`src/rtl/joy_pkg.sv`:
```
// Shared types and constants for the joystick sample framer.
// cal_apply is used only when JOY_CENTER_CAL_EN is defined.
package joy_pkg;

  typedef enum logic [2:0] {
    REQ_X,
    WAIT_X,
    REQ_Y,
    WAIT_Y,
    PUBLISH
  } joy_frame_state_t;

  localparam logic [7:0] CENTER_DEF = 8'h80;
  localparam logic       SEL_X      = 1'b0;
  localparam logic       SEL_Y      = 1'b1;

  // raw - off + center, clamped to 0..255; the 10-bit sum holds -255..510
  function automatic logic [7:0] cal_apply(input logic [7:0] raw,
                                           input logic [7:0] off,
                                           input logic [7:0] center);
    logic signed [9:0] w_sum;
    w_sum = $signed({2'b00, raw}) - $signed({2'b00, off}) + $signed({2'b00, center});
    if (w_sum < 10'sd0) return 8'h00;
    if (w_sum > 10'sd255) return 8'hFF;
    return w_sum[7:0];
  endfunction

endpackage

```
`src/rtl/joy_sample_framer_sync_edge_det.sv`:
```
// Two-flop synchronizer followed by a registered rising-edge pulse.
// The pulse is high for one cycle, three clocks after the input rises.
module sync_edge_det (
  input  logic i_clk,
  input  logic i_rst_n,
  input  logic i_async,
  output logic o_pulse
);

  logic [1:0] r_sync;
  logic       r_prev;
  logic       r_pulse;

  always_ff @(posedge i_clk or negedge i_rst_n) begin
    if (!i_rst_n) begin
      r_sync  <= 2'b00;
      r_prev  <= 1'b0;
      r_pulse <= 1'b0;
    end else begin
      r_sync  <= {r_sync[0], i_async};
      r_prev  <= r_sync[1];
      r_pulse <= r_sync[1] & ~r_prev;
    end
  end

  assign o_pulse = r_pulse;

endmodule

```
`src/rtl/joy_sample_framer.sv`:
```
// Sequences X/Y byte requests from the joystick MCU and publishes atomic pairs.
// Optional JOY_CENTER_CAL_EN: first pair after reset becomes the centre offset.
module joy_sample_framer
  import joy_pkg::*;
#(
  parameter int         TIMEOUT_CYC = 2_000_000,
  parameter int         SETTLE_CYC  = 16,
  parameter logic [7:0] CENTER      = CENTER_DEF
) (
  input  logic       clk_i,
  input  logic       rst_i,
  input  logic [7:0] byte_i,
  input  logic       ready_i,
  output logic       sel_o,
  output logic [7:0] vx_o,
  output logic [7:0] vy_o,
  output logic       valid_o,
  output logic       timeout_o,
  output logic [7:0] err_cnt_o
);

  localparam int            TW       = $clog2(TIMEOUT_CYC + 1);
  localparam int            SW       = $clog2(SETTLE_CYC + 1);
  localparam logic [TW-1:0] TMO_LAST = TW'(TIMEOUT_CYC - 1);
  localparam logic [SW-1:0] SET_LAST = SW'(SETTLE_CYC - 1);

  logic             w_byte_strb;
  joy_frame_state_t r_state;
  logic [TW-1:0]    r_tmo_cnt;
  logic [SW-1:0]    r_settle_cnt;
  logic [7:0]       r_x_hold;
  logic [7:0]       r_y_hold;
  logic             r_sel;
  logic             r_valid;
  logic             r_timeout;
  logic [7:0]       r_vx;
  logic [7:0]       r_vy;
  logic [7:0]       r_err_cnt;
`ifdef JOY_CENTER_CAL_EN
  logic             r_cal_done;
  logic [7:0]       r_off_x;
  logic [7:0]       r_off_y;
`endif

  sync_edge_det u_ready_sync (
    .i_clk   (clk_i),
    .i_rst_n (rst_i),
    .i_async (ready_i),
    .o_pulse (w_byte_strb)
  );

  // Strobes arriving during a REQ settle window are dropped so a late X byte
  // can never be captured as Y.
  always_ff @(posedge clk_i or negedge rst_i) begin
    if (!rst_i) begin
      r_state      <= REQ_X;
      r_tmo_cnt    <= '0;
      r_settle_cnt <= '0;
      r_x_hold     <= CENTER;
      r_y_hold     <= CENTER;
      r_sel        <= SEL_X;
      r_valid      <= 1'b0;
      r_timeout    <= 1'b0;
      r_vx         <= CENTER;
      r_vy         <= CENTER;
      r_err_cnt    <= 8'h00;
`ifdef JOY_CENTER_CAL_EN
      r_cal_done   <= 1'b0;
      r_off_x      <= 8'h00;
      r_off_y      <= 8'h00;
`endif
    end else begin
      r_valid   <= 1'b0;
      r_timeout <= 1'b0;
      case (r_state)
        REQ_X, REQ_Y: begin
          if (r_settle_cnt == SET_LAST) begin
            r_state   <= (r_state == REQ_X) ? WAIT_X : WAIT_Y;
            r_tmo_cnt <= '0;
          end else begin
            r_settle_cnt <= r_settle_cnt + 1'b1;
          end
        end
        WAIT_X, WAIT_Y: begin
          if (w_byte_strb) begin
            r_settle_cnt <= '0;
            if (r_state == WAIT_X) begin
              r_x_hold <= byte_i;
              r_sel    <= SEL_Y;
              r_state  <= REQ_Y;
            end else begin
              r_y_hold <= byte_i;
              r_state  <= PUBLISH;
            end
          end else if (r_tmo_cnt == TMO_LAST) begin
            r_state      <= REQ_X;
            r_sel        <= SEL_X;
            r_settle_cnt <= '0;
            r_timeout    <= 1'b1;
            if (r_err_cnt != 8'hFF) r_err_cnt <= r_err_cnt + 8'd1;
          end else begin
            r_tmo_cnt <= r_tmo_cnt + 1'b1;
          end
        end
        PUBLISH: begin
`ifdef JOY_CENTER_CAL_EN
          if (r_cal_done) begin
            r_vx    <= cal_apply(r_x_hold, r_off_x, CENTER);
            r_vy    <= cal_apply(r_y_hold, r_off_y, CENTER);
            r_valid <= 1'b1;
          end else begin
            r_off_x    <= r_x_hold;
            r_off_y    <= r_y_hold;
            r_cal_done <= 1'b1;
          end
`else
          r_vx    <= r_x_hold;
          r_vy    <= r_y_hold;
          r_valid <= 1'b1;
`endif
          r_state      <= REQ_X;
          r_sel        <= SEL_X;
          r_settle_cnt <= '0;
        end
        default: begin
          r_state      <= REQ_X;
          r_sel        <= SEL_X;
          r_settle_cnt <= '0;
        end
      endcase
    end
  end

  assign sel_o     = r_sel;
  assign vx_o      = r_vx;
  assign vy_o      = r_vy;
  assign valid_o   = r_valid;
  assign timeout_o = r_timeout;
  assign err_cnt_o = r_err_cnt;

endmodule

```
`config.mk`:
```
export PLATFORM = asap7
export DESIGN_NAME = joy_sample_framer
export DESIGN_NICKNAME = d
export VERILOG_FILES = /design/src/rtl/joy_pkg.sv /design/src/rtl/joy_sample_framer_sync_edge_det.sv /design/src/rtl/joy_sample_framer.sv
export SDC_FILE = /design/constraint.sdc
export NUM_CORES = 1
export LEC_CHECK = 0
export BUFFER_PORTS_ARGS = -buffer_cell BUFx2_ASAP7_75t_R
export CAP_MARGIN = 10
export CORE_ASPECT_RATIO = 2
export CORE_MARGIN = 1
export CORE_UTILIZATION = 60
export CORNER = BC
export DETAILED_ROUTE_END_ITERATION = 16
export PLACE_DENSITY = 0.78
export SYNTH_ARGS = -nofsm -noshare
export SYNTH_HDL_FRONTEND = slang
export SYNTH_SLANG_ARGS = --single-unit
```
`constraint.sdc`:
```
# times in ps, capacitances in fF
create_clock -name clk_i -period 359 [get_ports clk_i]
set_clock_uncertainty 20 [all_clocks]
set_input_delay 71.8 -clock clk_i [delete_from_list [all_inputs] [get_ports clk_i]]
set_output_delay 71.8 -clock clk_i [all_outputs]
set_load 0.5 [all_outputs]
```
==> results of run 1 <==
[Yosys cell counts (6+ instances only)]
| master | n |
|---|---|
| DFFASRHQNx1 | 76 |
| INVx1 | 54 |
| OA21x2 | 39 |
| NAND2x1 | 37 |
| OR3x1 | 17 |
| AND3x1 | 14 |
| BUFx2 | 13 |
| OR4x1 | 13 |
| OAI21x1 | 11 |
| NOR2x1 | 10 |
| AO21x1 | 8 |
| OA211x2 | 8 |
| AO32x1 | 7 |
| OR2x2 | 7 |
| AND4x1 | 6 |
[stage by stage]
step / setup slack (ps) / instances / total power [uW] / cell area (um2)
final: 83.11 / 574 / 982.2 / 63.89
after floorplan: 124.4 / 437 / 713.6 / 57.78
after CTS: 87.16 / 573 / 983.0 / 63.82
after global placement: 93.99 / 557 / 762.8 / 62.04
after detailed placement: 90.49 / 557 / 767.5 / 62.04
after global routing: 79.88 / 574 / 1014 / 63.89
[kinds of logic after synthesis]
group | Yosys count | share of synthesized area [%]
compound gates | 86 | 17.34
xor+xnor | 6 | 1.766
buf+inv | 73 | 7.357
flops | 76 | 52.86
other cells | 1 | 0.08026
simple gates | 120 | 20.60
[registers in the layout, summed over array words and instances (netlist names)]
name / cells
vy_o: 8
valid_o: 1
r_y_hold: 8
r_tmo_cnt: 21
sel_o: 1
r_settle_cnt: 5
u_ready_sync.o_pulse: 1
timeout_o: 1
u_ready_sync.r_sync: 2
vx_o: 8
r_state: 3
err_cnt_o: 8
r_x_hold: 8
u_ready_sync.r_prev: 1
[path summary, 6_finish.rpt]
path / from / to
min in group asynchronous: rst_i / vy_o[2]
max in group asynchronous: rst_i / r_tmo_cnt[9]
min reg2reg: u_ready_sync.r_sync[0] / u_ready_sync.r_sync[1]
min: u_ready_sync.r_sync[0] / u_ready_sync.r_sync[1]
max reg2reg: r_tmo_cnt[0] / r_tmo_cnt[4]
max: r_tmo_cnt[0] / r_tmo_cnt[4]
[report_power, final]
part	internal (uW)	switching, uW	leakage, uW
registers	362	75.2	0.00812
clock network	108	111	0.00138
logic	170	155	0.0188
[layout make-up]
cell class | count | area (um2)
multi-input cells | 212 | 21.64
repair buffers | 42 | 3.120
tie cells | 76 | 3.324
flip-flops and latches | 76 | 28.81
clock inverters | 2 | 0.1895
clock buffers | 14 | 1.589
well taps | 98 | 2.858
inverters | 54 | 2.362
fillers | 477 | 24.70
[layer usage]
layer / GRT usage (%) / up-vias / routed length [um]
M1: - / 1368 / -
M6: 0 / 0 / 0
M4: 2.467 / 38 / 79
M3: 20.05 / 222 / 534
M2: 17.22 / 1995 / 293
M5: 3.157 / 0 / 33
M7: 0 / - / 0
==> results.json, run 1 <==
{
  "cpLargestDelayFamily": "compound AO/OA/AOI/OAI gates",
  "synth_area_um2": 54.50,
  "cts_tree": "done",
  "drt-total-wl_um": 940,
  "die_w_um": 8.739,
  "tns_ps": 0,
  "critPathArrivalTime_ps": 289,
  "synth_seq_cells": 76,
  "worstSetupEndpointType": "flip-flop",
  "post-synth-top-area-cell": "DFFASRHQNx1",
  "wl_per_cell_um": 1.638,
  "io_pins": 38,
  "grt_max_degree": 49,
  "synth.area.top_cells": "DFFASRHQNx1, OA21x2, NAND2x1",
  "hold_violations": 0,
  "fin_hold_ws_ps": 11.37,
  "setup_viol": 0,
  "die_h_um": 15.48,
  "place_hpwl_um": 672,
  "grt_pass1_vias": 3364,
  "grt_setup_unrepaired": "false",
  "synth_async_sr_flop_share_pct": 100.0,
  "clock-root-buffer": "BUFx4",
  "cts_htree_levels": 3,
  "status": "completed",
  "syn2layout_area_growth_pct": 17.23,
  "fin_crit_ps": 275.9,
  "portBuffers": 37,
  "p_leak_uw": 0.02831,
  "path_cells": "OR5x1 > NOR2x1 > AO31x2 > AO32x1 > OA21x2",
  "clk_pin_slew_ps": 17,
  "yosys_warnings": 1,
  "reg2reg_depth": 5,
  "finalNetCount": 482,
  "slew_headroom_pct": 51.00,
  "maxCapViolations": 0,
  "grt-ovfl-total": 0,
  "clock_sinks": 76,
  "slew_violations": 0,
  "slowest_stage": "DFFASRHQNx1",
  "syn_inst": 362,
  "crit_type": "reg2reg",
  "n_antenna_cell": 0,
  "cts_made_buffers": 9,
  "synth_top_area_share_pct": 52.86,
  "final_util_pct": 72.12,
  "critPathMaxStageDelay_ps": 62,
  "final_cell_mix": "DFFASRHQNx1, TIEHIx1, INVx1, BUFx2, OA21x2",
  "hold_depth": 1,
  "fin_crit_sh_pct": 76.85,
  "first_iter_violations": 90,
  "cp_num_buf_inv": 0,
  "dieArea_um2": 135.3,
  "postCtsHoldBufs": 0,
  "clk_path_buf_depth": 2,
  "fmax_mhz": 3625,
  "synth_cell_types": 31,
  "yosysSeqAreaShare_pct": 52.86,
  "num_vias": 3623,
  "synth_ff_type": "DFFASRHQNx1",
  "rrSetupSlack_ps": 83,
  "ant_nets": 0,
  "power_density_nw_per_um2": 15370,
  "hold_class": "reg2reg",
  "postCtsSetupBuffers": 0,
  "start_util_pct": 61.52,
  "crit_fanout": 25,
  "drc": 0,
  "place.gp.congestion": 0.5419,
  "clk_latency_ps": 47,
  "crit_cells": 5,
  "grt_pass1_wl_um": 1551,
  "cts_resized": 0,
  "tightest_slew_ps": 156.8,
  "rows": 49,
  "vias_per_cell": 6.312,
  "gr-usage-all-layers_pct": 8.835,
  "syn_area_per_cell_um2": 0.1506,
  "worstSetupStartpointType": "flip-flop",
  "crit_required_ps": 372,
  "fp.coreArea_um2": 88.59,
  "drive_above_1_share_pct": 26.68,
  "irDropWorstVdd_uv": 4209,
  "drt_pass1_iterations": 4
}
Power figures use the tool's default switching activity.
==> run 2, diff against run 1 <==
Clock period 359 ps to 270 ps, I/O delays scaled along.
==> results.json, run 2 (synthesis gave the netlist of run 1 again) <==
{
  "drt-total-wl_um": 1002,
  "fin_crit_sh_pct": 93.35,
  "power_density_nw_per_um2": 20350,
  "slew_headroom_pct": 76.74,
  "vias_per_cell": 6.256,
  "stdcell_count": 597,
  "slew_violations": 0,
  "syn2layout_area_growth_pct": 21.35,
  "cts_tree": "done",
  "wl_per_cell_um": 1.678,
  "start_util_pct": 61.52,
  "place.gp.congestion": 0.5242,
  "grt_max_degree": 45,
  "worstSetupEndpointType": "flip-flop",
  "gr-usage-all-layers_pct": 9.262,
  "rows": 49,
  "ant_nets": 0,
  "dieArea_um2": 135.3,
  "critPathArrivalTime_ps": 267,
  "dp.cells": 570,
  "clock_sinks": 76,
  "crit_required_ps": 285,
  "crit_fanout": 20,
  "fin_crit_ps": 252.0,
  "fp.coreArea_um2": 88.59,
  "die_w_um": 8.739,
  "grt_pass1_vias": 3516,
  "num_vias": 3735,
  "cts_made_buffers": 9,
  "fin_ws_ps": 17.95,
  "place_hpwl_um": 725.1,
  "cts_htree_levels": 3,
  "regMostFlops": "r_tmo_cnt",
  "n_antenna_cell": 0,
  "hold_violations": 0,
  "grt-ovfl-total": 0,
  "die_h_um": 15.48,
  "largest_reg_flops": 21,
  "setup_viol": 0,
  "hold_class": "in2async",
  "slowest_stage": "DFFASRHQNx1",
  "irDropWorstVdd_uv": 5360,
  "clk_path_buf_depth": 2,
  "finalNetCount": 505,
  "drc": 0,
  "portBuffers": 37,
  "clk_latency_ps": 48,
  "crit_type": "reg2reg",
  "dp_slack_ps": 24.53,
  "clk_pin_slew_ps": 19,
  "grt_pass1_wl_um": 1614,
  "path_cells": "OR5x1 > NOR2x1 > AO31x2 > AO32x1 > OA21x2",
  "final_cell_mix": "DFFASRHQNx1, TIEHIx1, INVx1, BUFx2, OA21x2",
  "critPathMaxStageDelay_ps": 55,
  "tightest_slew_ps": 74.43,
  "fmax_mhz": 3967,
  "maxCapViolations": 0,
  "drt_pass1_iterations": 4,
  "first_iter_violations": 82,
  "worstSetupStartpointType": "flip-flop",
  "drive_above_1_share_pct": 30.06,
  "grt_setup_unrepaired": "false",
  "postCtsSetupBuffers": 0,
  "p_leak_uw": 0.03076,
  "status": "completed",
  "fill_cells": 467,
  "io_pins": 38,
  "tns_ps": 0,
  "clock-root-buffer": "BUFx4"
}
-- run 2: cell count changes in the layout (fill, tap and decap cells not counted), sizes merged --
cell and delta:
BUF +20, CKINVDC +1, INV +2
-- run 2: report_power, final --
part | internal, uW | switching (uW)
logic | 247 | 221
clock network | 136 | 166
registers | 481 | 94.1
total | 864 | 482
-- run 2: routing by layer --
| metal | global-route usage, % | wire length, um | vias up |
|---|---|---|---|
| M1 | - | - | 1413 |
| M2 | 17.92 | 306 | 2066 |
| M3 | 21.35 | 590 | 220 |
| M4 | 2.467 | 73 | 36 |
| M5 | 3.127 | 31 | 0 |
| M6 | 0 | 0 | 0 |
| M7 | 0 | 0 | - |
-- run 2: layout make-up --
cell class,instances,area (um2),area share [%]
multi-input combinational,212,21.64,32.72
inverter,54,2.362,3.571
timing repair buffer,65,5.103,7.716
sequential,76,28.81,43.56
tie,76,3.324,5.026
clock inverter,5,0.7144,1.080
tap,98,2.858,4.321
clock buffer,11,1.327,2.006
-- run 2: final timing paths --
check / from / to / slack (ps) / depth (start not counted)
worst max-delay path: r_tmo_cnt[2] / r_tmo_cnt[3] / 18 / 5
min in group clk_i: ready_i / u_ready_sync.r_sync[0] / 6 / 3
worst max register to register: r_tmo_cnt[2] / r_tmo_cnt[3] / 18 / 5
worst min register to register: u_ready_sync.r_sync[0] / u_ready_sync.r_sync[1] / 12 / 1
max in group asynchronous: rst_i / r_tmo_cnt[13] / 164 / 3
worst min-delay path: rst_i / vy_o[2] / 1 / 2
-- run 2: critical path, delay by kind of cell, from the launching register on --
kind / cells / cell delay, ps
AND/OR/NAND/NOR: 2 / 69
flip-flops: 1 / 55
AO/OA/AOI/OAI: 3 / 91
-- run 2: through the flow --
stage                     cell area [um2]  total power, uW  utilization, %  hold slack, ps
after floorplan                     57.78            948.8               -           8.208
after global placement              63.29             1037           71.45           11.36
after detailed placement            63.29             1046           71.45           11.56
after CTS                           65.99             1347           74.49          0.6923
after global routing                66.13             1387           74.65          0.2553
final                               66.13             1346           74.65           1.287
-- run 2: timing repair --
action / CTS / global route
hold buffers: 9 / 2
hold endpoints to repair: 25 / 4
gates resized for setup: 0 / 0
